$ cat config.mk
export PLATFORM = asap7
export DESIGN_NAME = avr_cpu_alu
export DESIGN_NICKNAME = d
export VERILOG_FILES = /design/src/rtl/avr_cpu_pkg.sv /design/src/rtl/avr_cpu_alu_flags.sv /design/src/rtl/avr_cpu_alu.sv
export SDC_FILE = /design/constraint.sdc
export NUM_CORES = 1
export LEC_CHECK = 0
export BUFFER_PORTS_ARGS = -buffer_cell BUFx2_ASAP7_75t_R
export CORE_MARGIN = 1
export CORE_UTILIZATION = 58
export CORNER = TC
export CTS_BUF_LIST = BUFx8_ASAP7_75t_R BUFx16f_ASAP7_75t_R
export CTS_CLUSTER_SIZE = 16
export DETAILED_ROUTE_END_ITERATION = 10
export PLACE_DENSITY = 0.84
export SLEW_MARGIN = 20
export SYNTH_ARGS = -nofsm -noshare
export SYNTH_HDL_FRONTEND = slang
export SYNTH_SLANG_ARGS = --single-unit
$ cat constraint.sdc
# times in ps, capacitances in fF
create_clock -name clk -period 900 [get_ports clk]
set_input_delay 180 -clock clk [delete_from_list [all_inputs] [get_ports clk]]
set_output_delay 180 -clock clk [all_outputs]
set_load 10 [all_outputs]
$ cat src/rtl/avr_cpu_pkg.sv
// Purpose: shared constants for the AVR CPU execution stage (op codes, SREG bit indices, FSM states).
// Latency: n/a (package only).
// Backpressure: n/a.
package avr_cpu_pkg;

  // ALU op codes as presented by the decoder
  localparam logic [3:0] OP_ADD  = 4'h0;
  localparam logic [3:0] OP_ADC  = 4'h1;
  localparam logic [3:0] OP_SUB  = 4'h2;
  localparam logic [3:0] OP_SBC  = 4'h3;
  localparam logic [3:0] OP_AND  = 4'h4;
  localparam logic [3:0] OP_OR   = 4'h5;
  localparam logic [3:0] OP_EOR  = 4'h6;
  localparam logic [3:0] OP_MOV  = 4'h7;
  localparam logic [3:0] OP_COM  = 4'h8;
  localparam logic [3:0] OP_NEG  = 4'h9;
  localparam logic [3:0] OP_INC  = 4'hA;
  localparam logic [3:0] OP_DEC  = 4'hB;
  localparam logic [3:0] OP_LSR  = 4'hC;
  localparam logic [3:0] OP_ROR  = 4'hD;
  localparam logic [3:0] OP_ADIW = 4'hE;
  localparam logic [3:0] OP_SBIW = 4'hF;

  // SREG layout {I,T,H,S,V,N,Z,C}
  localparam int SREG_I = 7;
  localparam int SREG_T = 6;
  localparam int SREG_H = 5;
  localparam int SREG_S = 4;
  localparam int SREG_V = 3;
  localparam int SREG_N = 2;
  localparam int SREG_Z = 1;
  localparam int SREG_C = 0;

  // Sets of SREG bits touched by each op class
  localparam logic [7:0] MASK_HSVNZC = 8'h3F;
  localparam logic [7:0] MASK_SVNZC  = 8'h1F;
  localparam logic [7:0] MASK_SVNZ   = 8'h1E;

  typedef enum logic {
    ST_IDLE    = 1'b0,
    ST_WORD_HI = 1'b1
  } alu_state_e;

endpackage

$ cat src/rtl/avr_cpu_alu_flags.sv
// Purpose: combinational SREG flag generation for the 8-bit ALU ops.
// Latency: purely combinational.
// Backpressure: none.
// Ports: op code, operand bits d7/d3/d0 (Rd) and b7/b3 (Rr/imm), 8-bit result,
//        previous Z (for SBC); outputs new flag values plus a mask of bits the op owns.
module avr_cpu_alu_flags
  import avr_cpu_pkg::*;
(
  input  logic [3:0] op,
  input  logic       d7,
  input  logic       d3,
  input  logic       d0,
  input  logic       b7,
  input  logic       b3,
  input  logic [7:0] res,
  input  logic       z_old,
  output logic [7:0] flag_val,
  output logic [7:0] flag_mask
);

  logic h, v, c, n, z, r7, r3;

  always_comb begin
    r7        = res[7];
    r3        = res[3];
    n         = r7;
    z         = (res == 8'h00);
    h         = 1'b0;
    v         = 1'b0;
    c         = 1'b0;
    flag_mask = 8'h00;
    case (op)
      OP_ADD, OP_ADC: begin
        h         = (d3 & b3) | (b3 & ~r3) | (~r3 & d3);
        v         = (d7 & b7 & ~r7) | (~d7 & ~b7 & r7);
        c         = (d7 & b7) | (b7 & ~r7) | (~r7 & d7);
        flag_mask = MASK_HSVNZC;
      end
      OP_SUB, OP_SBC: begin
        h         = (~d3 & b3) | (b3 & r3) | (r3 & ~d3);
        v         = (d7 & ~b7 & ~r7) | (~d7 & b7 & r7);
        c         = (~d7 & b7) | (b7 & r7) | (r7 & ~d7);
        // SBC chains Z across bytes of a multi-byte compare
        if (op == OP_SBC) z = z_old & z;
        flag_mask = MASK_HSVNZC;
      end
      OP_NEG: begin
        h         = r3 | d3;
        v         = (res == 8'h80);
        c         = (res != 8'h00);
        flag_mask = MASK_HSVNZC;
      end
      OP_AND, OP_OR, OP_EOR: begin
        flag_mask = MASK_SVNZ;
      end
      OP_COM: begin
        c         = 1'b1;
        flag_mask = MASK_SVNZC;
      end
      OP_INC: begin
        v         = (res == 8'h80);
        flag_mask = MASK_SVNZ;
      end
      OP_DEC: begin
        v         = (res == 8'h7F);
        flag_mask = MASK_SVNZ;
      end
      OP_LSR, OP_ROR: begin
        c         = d0;
        v         = n ^ d0;
        flag_mask = MASK_SVNZC;
      end
      default: flag_mask = 8'h00;  // MOV and word ops: no 8-bit flag update
    endcase

    flag_val         = 8'h00;
    flag_val[SREG_H] = h;
    flag_val[SREG_S] = n ^ v;
    flag_val[SREG_V] = v;
    flag_val[SREG_N] = n;
    flag_val[SREG_Z] = z;
    flag_val[SREG_C] = c;
  end

endmodule

$ cat src/rtl/avr_cpu_alu.sv
// Purpose: AVR execution stage - 8-bit ALU, SREG, write-back, ADIW/SBIW two-cycle sequencing.
// Latency: 8-bit ops write back same cycle, SREG next cycle; word ops 2 cycles, SREG in cycle 2.
// Backpressure: busy high during the high-byte cycle; decoder holds its op, op_valid ignored.
// Ports: clk/rst (sync, active-high); op_valid/op/use_imm/imm/dec_d_addr from decoder;
//        d_addr to register file, d_data/r_data from register file, res/res_we write-back;
//        sreg_wdata/sreg_we I/O write into SREG; sreg, busy outputs.
// Build option: define AVR_ALU_WORD_OPS_EN to enable ADIW/SBIW; otherwise op E/F is a NOP.
module avr_cpu_alu
  import avr_cpu_pkg::*;
(
  input  logic       clk,
  input  logic       rst,
  input  logic       op_valid,
  input  logic [3:0] op,
  input  logic       use_imm,
  input  logic [7:0] imm,
  input  logic [4:0] dec_d_addr,
  output logic [4:0] d_addr,
  input  logic [7:0] d_data,
  input  logic [7:0] r_data,
  output logic [7:0] res,
  output logic       res_we,
  output logic       busy,
  input  logic [7:0] sreg_wdata,
  input  logic       sreg_we,
  output logic [7:0] sreg
);

  logic [7:0] opb;
  logic       c_old;
  logic [7:0] alu_res;
  logic       alu_wr;
  logic [7:0] flag_val;
  logic [7:0] flag_mask;
  logic       word_hi;
  logic       fire;
  logic [7:0] upd_val;
  logic [7:0] upd_mask;
  logic [7:0] sreg_base;

  assign opb   = use_imm ? imm : r_data;
  assign c_old = sreg[SREG_C];
  assign fire  = op_valid & ~word_hi;
  assign busy  = word_hi;

  // 8-bit datapath
  always_comb begin
    alu_res = 8'h00;
    alu_wr  = 1'b1;
    case (op)
      OP_ADD:  alu_res = d_data + opb;
      OP_ADC:  alu_res = d_data + opb + {7'b0, c_old};
      OP_SUB:  alu_res = d_data - opb;
      OP_SBC:  alu_res = d_data - opb - {7'b0, c_old};
      OP_AND:  alu_res = d_data & opb;
      OP_OR:   alu_res = d_data | opb;
      OP_EOR:  alu_res = d_data ^ opb;
      OP_MOV:  alu_res = opb;
      OP_COM:  alu_res = ~d_data;
      OP_NEG:  alu_res = 8'h00 - d_data;
      OP_INC:  alu_res = d_data + 8'h01;
      OP_DEC:  alu_res = d_data - 8'h01;
      OP_LSR:  alu_res = {1'b0, d_data[7:1]};
      OP_ROR:  alu_res = {c_old, d_data[7:1]};
      default: alu_wr  = 1'b0;  // word ops take the separate path below
    endcase
  end

  avr_cpu_alu_flags u_flags (
    .op        (op),
    .d7        (d_data[7]),
    .d3        (d_data[3]),
    .d0        (d_data[0]),
    .b7        (opb[7]),
    .b3        (opb[3]),
    .res       (alu_res),
    .z_old     (sreg[SREG_Z]),
    .flag_val  (flag_val),
    .flag_mask (flag_mask)
  );

`ifdef AVR_ALU_WORD_OPS_EN
  alu_state_e state;
  logic [3:0] base_hi;    // register pair index: base[4:1]
  logic       wcarry;     // carry/borrow out of the low byte
  logic       low_zero;
  logic       word_sub;
  logic       is_word;
  logic [8:0] lo9;
  logic [7:0] hi_res;
  logic       r15, rdh7, wv, wc, wz;

  assign word_hi = (state == ST_WORD_HI);
  assign is_word = (op == OP_ADIW) | (op == OP_SBIW);
  assign lo9     = (op == OP_SBIW) ? ({1'b0, d_data} - {3'b000, imm[5:0]})
                                   : ({1'b0, d_data} + {3'b000, imm[5:0]});
  assign hi_res  = word_sub ? (d_data - {7'b0, wcarry}) : (d_data + {7'b0, wcarry});

  // 16-bit flags: d_data is Rdh during the high-byte cycle
  assign r15  = hi_res[7];
  assign rdh7 = d_data[7];
  assign wv   = word_sub ? (rdh7 & ~r15) : (~rdh7 & r15);
  assign wc   = word_sub ? (r15 & ~rdh7) : (~r15 & rdh7);  // carry/borrow out of bit 15
  assign wz   = low_zero & (hi_res == 8'h00);

  // Force the low address while in reset so the register file never sees a stale pair index
  assign d_addr = (word_hi & ~rst) ? {base_hi, 1'b1} : dec_d_addr;

  always_ff @(posedge clk) begin
    if (rst) begin
      state    <= ST_IDLE;
      base_hi  <= 4'h0;
      wcarry   <= 1'b0;
      low_zero <= 1'b0;
      word_sub <= 1'b0;
    end else begin
      case (state)
        ST_IDLE: begin
          if (fire && is_word) begin
            state    <= ST_WORD_HI;
            base_hi  <= dec_d_addr[4:1];
            wcarry   <= lo9[8];
            low_zero <= (lo9[7:0] == 8'h00);
            word_sub <= (op == OP_SBIW);
          end
        end
        default: state <= ST_IDLE;
      endcase
    end
  end
`else
  assign word_hi = 1'b0;
  assign d_addr  = dec_d_addr;
`endif

  // Write-back and SREG update selection
  always_comb begin
    res      = alu_res;
    res_we   = fire & alu_wr;
    upd_val  = flag_val;
    upd_mask = fire ? flag_mask : 8'h00;
`ifdef AVR_ALU_WORD_OPS_EN
    if (word_hi) begin
      res              = hi_res;
      res_we           = 1'b1;
      upd_mask         = MASK_SVNZC;
      upd_val          = 8'h00;
      upd_val[SREG_S]  = r15 ^ wv;
      upd_val[SREG_V]  = wv;
      upd_val[SREG_N]  = r15;
      upd_val[SREG_Z]  = wz;
      upd_val[SREG_C]  = wc;
    end else if (fire && is_word) begin
      res      = lo9[7:0];
      res_we   = 1'b1;
      upd_mask = 8'h00;  // SREG settles after the high byte
    end
`endif
    if (rst) res_we = 1'b0;
  end

  // An I/O write supplies the bits the ALU is not touching this cycle
  assign sreg_base = sreg_we ? sreg_wdata : sreg;

  always_ff @(posedge clk) begin
    if (rst) sreg <= 8'h00;
    else     sreg <= (sreg_base & ~upd_mask) | (upd_val & upd_mask);
  end

endmodule

==> flow_summary.ini, run 1 <==
[clocking]
numCtsBuffers = 3
cts-resized-gates = 0
cts_setup_buffers = 0
root_buffer = BUFx8
htree_levels = 1
ctsHoldBuffers = 0
cts_tree = built
cts.path.max_buffers = 2
clkSlewWorstSetupHoldPaths_ps = 10
clk_latency_ps = 41
clock_sinks = 8

[critical_path]
timing.critical_path.cells = BUFx2 -> INVx2 -> AO21x1 -> NAND2x1 -> FAx1 -> INVx1 -> FAx1 -> INVx1 -> MAJx2 -> MAJx2 -> XNOR2x2 -> AND4x2 -> XOR2x1 -> NAND2x1 -> AND2x4 -> INVx6 -> BUFx2
endpoint_kind = primary output
crit_family = buffers and inverters
critical_path_class = in -> out
crit_fanout = 8
crit_required_ps = 720
startpoint_type = primary input
slowest_delay_ps = 43
crit_buf_inv = 6
arrival_ps = 672
critPathSlowestCell = AO21x1

[final_layout]
fillerInstances = 449
fin_util_pct = 64.6
area_delta_synth_final_pct = 8.93
largest_register_ffs = 8
drive_gt1_share_pct = 44.2
nNetsFinal = 518
regMostFlops = sreg
n_antenna_cell = 0
final_cell_mix = 57 x BUFx2, 44 x INVx1, 35 x NAND2x1, 31 x AO21x1, 30 x AND2x2
layout_commonest_cell = BUFx2
largest_registers = sreg: 8 flops

[timing]
fmax_ghz = 1.17
final_max_slew_viol_count = 0
tightest_slew_ps = 104
finalSetupViolCount = 0
period_share_pct = 94.6
period_needed_ps = 852
setup_ws_ps = 48.5
finalSetupTns_ps = 0
rsz0062_at_grt = no
slew-limit-headroom_pct = 67.4
finClkSkew_ps = 0.407
finalHoldViolCount = 0

[drt]
wl_per_cell_um = 2.23
drt_first_iter_violations = 194
via_count = 4332
via_per_inst = 8.14
drc = 0
drtAntennaViolNets = 0
firstDrtPassIters = 4
routed_wl_um = 1190

[die]
row_count = 33
fp.coreArea_um2 = 80.4
fp.dieW_um = 11.1
pin_count = 69
die_y_um = 11.1
die-area_um2 = 122
initial_core_util_pct = 59.3

[status]
status = finished clean

[yosys]
yosysWarnings = 1
async_flop_share_pct = 0
synth_seq_cells = 8
syn_area_um2 = 47.7
synth_fp_nets = 486
syn_avg_cell_area_um2 = 0.109
yosysUniqueCellTypes = 51
postSynthCellCount = 436
yosysSeqAreaShare_pct = 4.89
synthFlopType = DFFHQNx1

[placed_design]
routabilityCongestion = 0.617
portBuffers = 57
post-place-ws_ps = 50.7
place_hpwl_um = 969

[global_routing]
grt_max_degree = 22
grt_pass1_vias = 4002
grt-ovfl-total = 0
grt_use_total_pct = 11.5
grt_pass1_wl_um = 1860

[pwr]
leakagePower_uw = 0.0402
peakVddDrop_mv = 0.850
p_per_area_nw_per_um2 = 2230

[hold_path]
hp-class = reg -> reg

[flow_run]
maxCapViolations = 0
## routing by layer
metal	up-vias	routed length [um]	global-route usage, %
M6	0	0	0
M5	4	57	3.24
M7	-	0	0
M1	1633	-	-
M2	2232	368	24.6
M3	386	588	24.4
M4	77	173	3.09
## logic make-up (layout without fill, tap and decap cells)
| logic type | Yosys count | in the layout | synth area share, % |
|---|---|---|---|
| AND/OR/NAND/NOR | 153 | 153 | 30.5 |
| adder cells (fa/ha/maj) | 14 | 14 | 4.47 |
| buffers and inverters | 83 | 113 | 10.6 |
| flip-flops | 8 | 8 | 4.89 |
| other | 1 | 1 | 0.0918 |
| XOR/XNOR | 39 | 39 | 13.3 |
| AO/OA/AOI/OAI | 138 | 138 | 36.2 |
## final cells by class
| cell class | count | area [um^2] | share of cell area, % |
|---|---|---|---|
| tie | 1 | 0.0437 | 0.0842 |
| inverter | 48 | 2.26 | 4.35 |
| clock buffer | 3 | 0.525 | 1.01 |
| sequential | 8 | 2.33 | 4.49 |
| multi-input combinational | 344 | 40.2 | 77.5 |
| tap | 66 | 1.92 | 3.71 |
| timing repair buffer | 62 | 4.59 | 8.85 |
## path summary, 6_finish.rpt
path / from / to / slack, ps / cells after the start
worst max-delay path: use_imm / res[7] / 48 / 17
worst min-delay path: sreg[6]$_SDFFE_PP0P_ / sreg[6]$_SDFFE_PP0P_ / 76 / 2
worst min register to register: sreg[6]$_SDFFE_PP0P_ / sreg[6]$_SDFFE_PP0P_ / 76 / 2
worst max register to register: sreg[0]$_SDFF_PP0_ / sreg[4]$_SDFF_PP0_ / 463 / 12
## where the power goes
group	switching [uW]	internal (uW)	leakage [uW]
registers	0.576	11.8	0.00181
logic	50.7	37.5	0.0376
clock network	3.75	11.2	0.000716
## cells in the mapped netlist (9+ instances only)
cell     number  area share, %
INVx1        44            4.0
OR3x1        13            2.4
BUFx2        31            4.7
AO21x1       31            5.7
AO221x1      12            3.7
OAI21x1       9            2.2
AO32x1       16            3.9
MAJx2        10            2.8
OA211x2      21            5.1
NOR2x1       13            2.4
AND3x1       20            3.7
NAND2x1      35            6.4
OR4x1        10            2.1
AND2x2       30            5.5
AND4x1       11            2.4
OA21x2       13            2.8
XNOR2x2      29            9.8
## metrics by stage
| stage | power, uW | cells | hold slack [ps] | cell area (um^2) |
|---|---|---|---|---|
| 2_1_floorplan | 90.2 | 436 | 71.8 | 47.7 |
| 3_3_place_gp | 99.2 | 529 | 74.8 | 51.4 |
| 3_5_place_dp | 100 | 529 | 75.7 | 51.4 |
| 4_1_cts | 115 | 532 | 76.4 | 51.9 |
| 5_1_grt | 119 | 532 | 78.1 | 51.9 |
| 6_report | 116 | 532 | 76.4 | 51.9 |
## worst reg2reg max path, stage by stage, from the launching register on
cell      delay [ps]
DFFHQNx1          65
INVx1             42
AND4x1            48
AND3x4            32
OA211x2           33
AND3x1            29
OA31x2            32
AND2x4            29
INVx6             11
AO21x1            21
AO221x2           41
XNOR2x1           25
AOI211x1          15
Note: power is estimated with default switching activity, not from simulation.
==> inputs of run 2 (changes only) <==
--- a/config.mk
+++ b/config.mk
@@ -5,14 +5,14 @@
 export SDC_FILE = /design/constraint.sdc
 export NUM_CORES = 1
 export LEC_CHECK = 0
-export BUFFER_PORTS_ARGS = -buffer_cell BUFx2_ASAP7_75t_R
+export BUFFER_PORTS_ARGS = -buffer_cell BUFx3_ASAP7_75t_R
 export CORE_MARGIN = 1
 export CORE_UTILIZATION = 58
 export CORNER = TC
 export CTS_BUF_LIST = BUFx8_ASAP7_75t_R BUFx16f_ASAP7_75t_R
 export CTS_CLUSTER_SIZE = 16
 export DETAILED_ROUTE_END_ITERATION = 10
-export PLACE_DENSITY = 0.84
+export PLACE_DENSITY_LB_ADDON = 0.2
 export SLEW_MARGIN = 20
 export SYNTH_ARGS = -nofsm -noshare
 export SYNTH_HDL_FRONTEND = slang
==> constraint.sdc (replaced) <==
# times in ps, capacitances in fF
create_clock -name clk -period 1102 [get_ports clk]
set_input_delay 220.4 -clock clk [delete_from_list [all_inputs] [get_ports clk]]
set_output_delay 220.4 -clock clk [all_outputs]
set_load 10 [all_outputs]
==> flow_summary.ini, run 2 (synthesis gave the netlist of run 1 again) <==
[final_layout]
area_delta_synth_final_pct = 9.76
largest_register_ffs = 8
regMostFlops = sreg
fillerInstances = 460
largest_registers = sreg: 8 flops
layout_commonest_cell = BUFx3
nNetsFinal = 513
fin_cells = 527
multi_input_area_um2 = 40.2
final_cell_mix = 57 x BUFx3, 44 x INVx1, 35 x NAND2x1, 31 x AO21x1, 30 x AND2x2
n_antenna_cell = 0
drive_gt1_share_pct = 43.6
regArea_um2 = 2.33

[critical_path]
rr_worst_depth = 12
critPathSlowestCell = AND4x2
slowest_delay_ps = 42
reg2reg_slack_ps = 665
startpoint_type = primary input
critical_path_class = in -> out
crit_top_cell = INVx1
timing.critical_path.cells = BUFx3 -> INVx2 -> AO21x1 -> INVx1 -> FAx1 -> INVx1 -> FAx1 -> INVx1 -> MAJx2 -> MAJx2 -> XNOR2x2 -> AND4x2 -> XOR2x1 -> NAND2x1 -> AND2x4 -> INVx6 -> BUFx3
worstReg2RegEnd = sreg[4]$_SDFF_PP0_
endpoint_kind = primary output
crit_required_ps = 882
arrival_ps = 712
crit_fanout = 15
r2r_start = sreg[0]$_SDFF_PP0_

[clocking]
clk_latency_ps = 41
cts_setup_buffers = 0
ctsHoldBuffers = 0
htree_levels = 1
clock_sinks = 8
root_buffer = BUFx8
cts_tree = built
cts.path.max_buffers = 2
cts-resized-gates = 0
numCtsBuffers = 3
clkSlewWorstSetupHoldPaths_ps = 10

[drt]
drt_first_iter_violations = 118
via_count = 4365
m3WireLength_um = 603
wl_m4_um = 156
drtAntennaViolNets = 0
wl_per_cell_um = 2.29
drt-m2-wl_um = 411
via_per_inst = 8.28
routed_wl_um = 1210
firstDrtPassIters = 4
drc = 0

[hold_path]
holdPathEnd = sreg[4]$_SDFF_PP0_
hold_depth = 2
hp-class = reg -> reg
min_from = sreg[4]$_SDFF_PP0_

[timing]
finClkSkew_ps = 0.293
slew-limit-headroom_pct = 65.0
final_max_slew_viol_count = 0
finalHoldViolCount = 0
tightest_slew_ps = 112
rsz0062_at_grt = no
finalSetupTns_ps = 0
fmax_ghz = 1.07
period_needed_ps = 933
period_share_pct = 84.6
finalSetupViolCount = 0

[die]
fp.coreArea_um2 = 80.4
initial_core_util_pct = 59.3
die-area_um2 = 122
fp.dieW_um = 11.1
pin_count = 69
row_count = 33
die_y_um = 11.1

[pwr]
leakagePower_uw = 0.0417
p_per_area_nw_per_um2 = 1840
peakVddDrop_mv = 0.722

[global_routing]
grt_pass1_wl_um = 1890
grt_use_total_pct = 11.7
grt-ovfl-total = 0
grt_max_degree = 22
grt_pass1_vias = 3910

[flow_run]
maxCapViolations = 0

[placed_design]
place_hpwl_um = 971
portBuffers = 57
routabilityCongestion = 0.594
placed_cells_incl_taps = 524

[status]
status = finished clean
==> run 2: metrics by stage <==
stage	total power (uW)	cell area [um^2]	hold slack [ps]	setup slack (ps)	util, %
after CTS	95.6	52.3	76.1	173	65.1
final	96.0	52.3	76.1	169	65.1
after detailed placement	83.3	51.8	74.8	173	64.5
after floorplan	73.7	47.7	71.8	254	-
after global routing	98.8	52.3	78.7	153	65.1
after global placement	82.9	51.8	75.0	180	64.5
==> run 2: critical path, delay by kind of cell <==
kind	cells	cell delay [ps]
adders and majority gates	4	138
xor gates and xnor gates	2	61
and+or+nand+nor	3	89
buffers and inverters	7	169
AOI/OAI and AO/OA	1	31
==> run 2: power breakdown <==
group          total, uW  leakage, uW  switching [uW]  internal (uW)
Clock               12.4     0.000716            3.21           9.18
Combinational       73.6       0.0392            41.5           32.1
Sequential          10.1      0.00181           0.462           9.59
==> run 2: worst max path at each step <==
stage              start     end  slack [ps]  cells after the start
6_report         use_imm  res[7]         169                     17
5_1_grt          use_imm  res[7]         153                     17
4_1_cts          use_imm  res[7]         173                     17
3_5_place_dp     use_imm  res[7]         173                     17
3_3_place_gp     use_imm  res[7]         180                     17
2_1_floorplan  d_data[0]  res[7]         254                     15
==> run 2: metal layers <==
metal,vias up,GRT usage [%],part of all wire [%]
M1,1620,-,-
M2,2298,27.0,34
M3,392,24.7,50
M4,49,2.50,13
M5,6,2.25,2.9
M6,0,0.209,0.083
M7,-,0,0
==> run 2: cell type report <==
cell class | instances | area share (%)
Clock buffer | 3 | 1.00
Multi-Input combinational cell | 344 | 76.9
Timing Repair Buffer | 57 | 9.53
Tap cell | 66 | 3.68
Tie cell | 1 | 0.0836
Inverter | 48 | 4.32
Sequential cell | 8 | 4.46
==> inputs of run 3 (changes only) <==
==> constraint.sdc (replaced) <==
# times in ps, capacitances in fF
create_clock -name clk -period 920 [get_ports clk]
set_input_delay 184 -clock clk [delete_from_list [all_inputs] [get_ports clk]]
set_output_delay 184 -clock clk [all_outputs]
set_load 10 [all_outputs]
==> flow_summary.ini, run 3 (synthesis gave the netlist of run 1 again) <==
[drt]
firstDrtPassIters = 4
drtAntennaViolNets = 0
routed_wl_um = 1210
wl_per_cell_um = 2.28
drc = 0
via_per_inst = 8.13
drt_first_iter_violations = 181
via_count = 4293

[final_layout]
layout_commonest_cell = BUFx3
final_cell_mix = 58 x BUFx3, 44 x INVx1, 35 x NAND2x1, 31 x AO21x1, 30 x AND2x2
fillerInstances = 479
area_delta_synth_final_pct = 9.94
fin_cells = 528
largest_register_ffs = 8
regMostFlops = sreg
drive_gt1_share_pct = 43.7
nNetsFinal = 514
regArea_um2 = 2.33
largest_registers = sreg: 8 flops
n_antenna_cell = 0
multi_input_area_um2 = 40.2

[pwr]
p_sw_share_pct = 47.1
seq_power_share_pct = 10.5
clkPwrFrac_pct = 12.9
p_comb_share_pct = 76.7
p_sw_uw = 54.2
peakVddDrop_mv = 1.12
leakagePower_uw = 0.0418
p_int_uw = 61.0
p_per_area_nw_per_um2 = 2200

[critical_path]
rr_worst_depth = 12
arrival_ps = 680
startpoint_type = primary input
critical_path_class = in -> out
crit_required_ps = 736
worstReg2RegEnd = sreg[4]$_SDFF_PP0_
reg2reg_slack_ps = 485
endpoint_kind = primary output
crit_fanout = 15
r2r_start = sreg[0]$_SDFF_PP0_

[timing]
tightest_slew_ps = 106
period_share_pct = 93.9
final_max_slew_viol_count = 0
finalSetupViolCount = 0
finalSetupTns_ps = 0
period_needed_ps = 864
rsz0062_at_grt = no
fmax_ghz = 1.16
setup_ws_ps = 55.8
finalHoldViolCount = 0
finClkSkew_ps = 0.560
slew-limit-headroom_pct = 66.9

[hold_path]
hold_depth = 2
min_from = sreg[4]$_SDFF_PP0_
holdPathEnd = sreg[4]$_SDFF_PP0_
hp-class = reg -> reg

[clocking]
cts-resized-gates = 0
numCtsBuffers = 3
clock_sinks = 8
ctsHoldBuffers = 0
cts.path.max_buffers = 2
htree_levels = 1
cts_tree = built
cts_setup_buffers = 0
root_buffer = BUFx8
clk_latency_ps = 41
clkSlewWorstSetupHoldPaths_ps = 10

[die]
pin_count = 69
fp.coreArea_um2 = 80.4
die_y_um = 11.1
die-area_um2 = 122
initial_core_util_pct = 59.3
fp.dieW_um = 11.1
row_count = 33

[placed_design]
place_hpwl_um = 971
portBuffers = 57
post-place-ws_ps = 59.3
routabilityCongestion = 0.592
placed_cells_incl_taps = 525

[global_routing]
grt_pass1_wl_um = 1910
grt_use_total_pct = 11.8
grt_pass1_vias = 3970
grt-ovfl-total = 0
grt_max_degree = 22

[status]
status = finished clean

[flow_run]
maxCapViolations = 0
## run 3: cell type report
cell class,count,share of cell area [%]
clock buffer,3,1.00
tap,66,3.67
tie,1,0.0835
timing repair buffer,58,9.68
sequential,8,4.45
multi-input combinational,344,76.8
inverter,48,4.31
## run 3: power groups by stage
stage	sequential, uW	combinational (uW)	clock (uW)
finish	12.0	88.3	14.8
global route	12.1	91.2	15.4
CTS	12.0	87.8	14.9
detailed placement	12.3	87.7	0
global placement	12.2	87.1	0
floorplan	12.2	76.1	0
## run 3: how the worst max path moves through the flow
stage,from,end,slack [ps],cells after the start
2_1_floorplan,d_data[0],res[7],145,15
3_3_place_gp,use_imm,res[7],69,17
3_5_place_dp,use_imm,res[7],59,17
4_1_cts,use_imm,res[7],58,17
5_1_grt,use_imm,res[7],36,17
6_report,use_imm,res[7],56,17
## run 3: per-layer routing
metal	up-vias	share of wire, %	GRT usage, %	wire length [um]
M1	1621	-	-	-
M2	2236	34	27.5	410
M3	381	50	24.7	599
M4	49	13	2.37	159
M5	6	3.0	1.98	36
M6	0	0.083	0.209	1
M7	-	0	0	0
## run 3: metrics by stage
| step | power (uW) | instance area, um^2 | hold WS (ps) | utilization [%] |
|---|---|---|---|---|
| after global placement | 99.3 | 51.9 | 74.9 | 64.6 |
| after CTS | 115 | 52.4 | 75.8 | 65.2 |
| after floorplan | 88.3 | 47.7 | 71.8 | - |
| final | 115 | 52.4 | 75.7 | 65.2 |
| after global routing | 119 | 52.4 | 79.2 | 65.2 |
| after detailed placement | 100 | 51.9 | 75.1 | 64.6 |
## run 3: worst max-delay path, cell delays in order
cell and delay [ps]:
BUFx3 28, INVx2 25, AO21x1 32, INVx1 27
FAx1 39, INVx1 30, FAx1 37, INVx1 18
MAJx2 33, MAJx2 30, XNOR2x2 37, AND4x2 42
XOR2x1 24, NAND2x1 17, AND2x4 31, INVx6 11
BUFx3 30
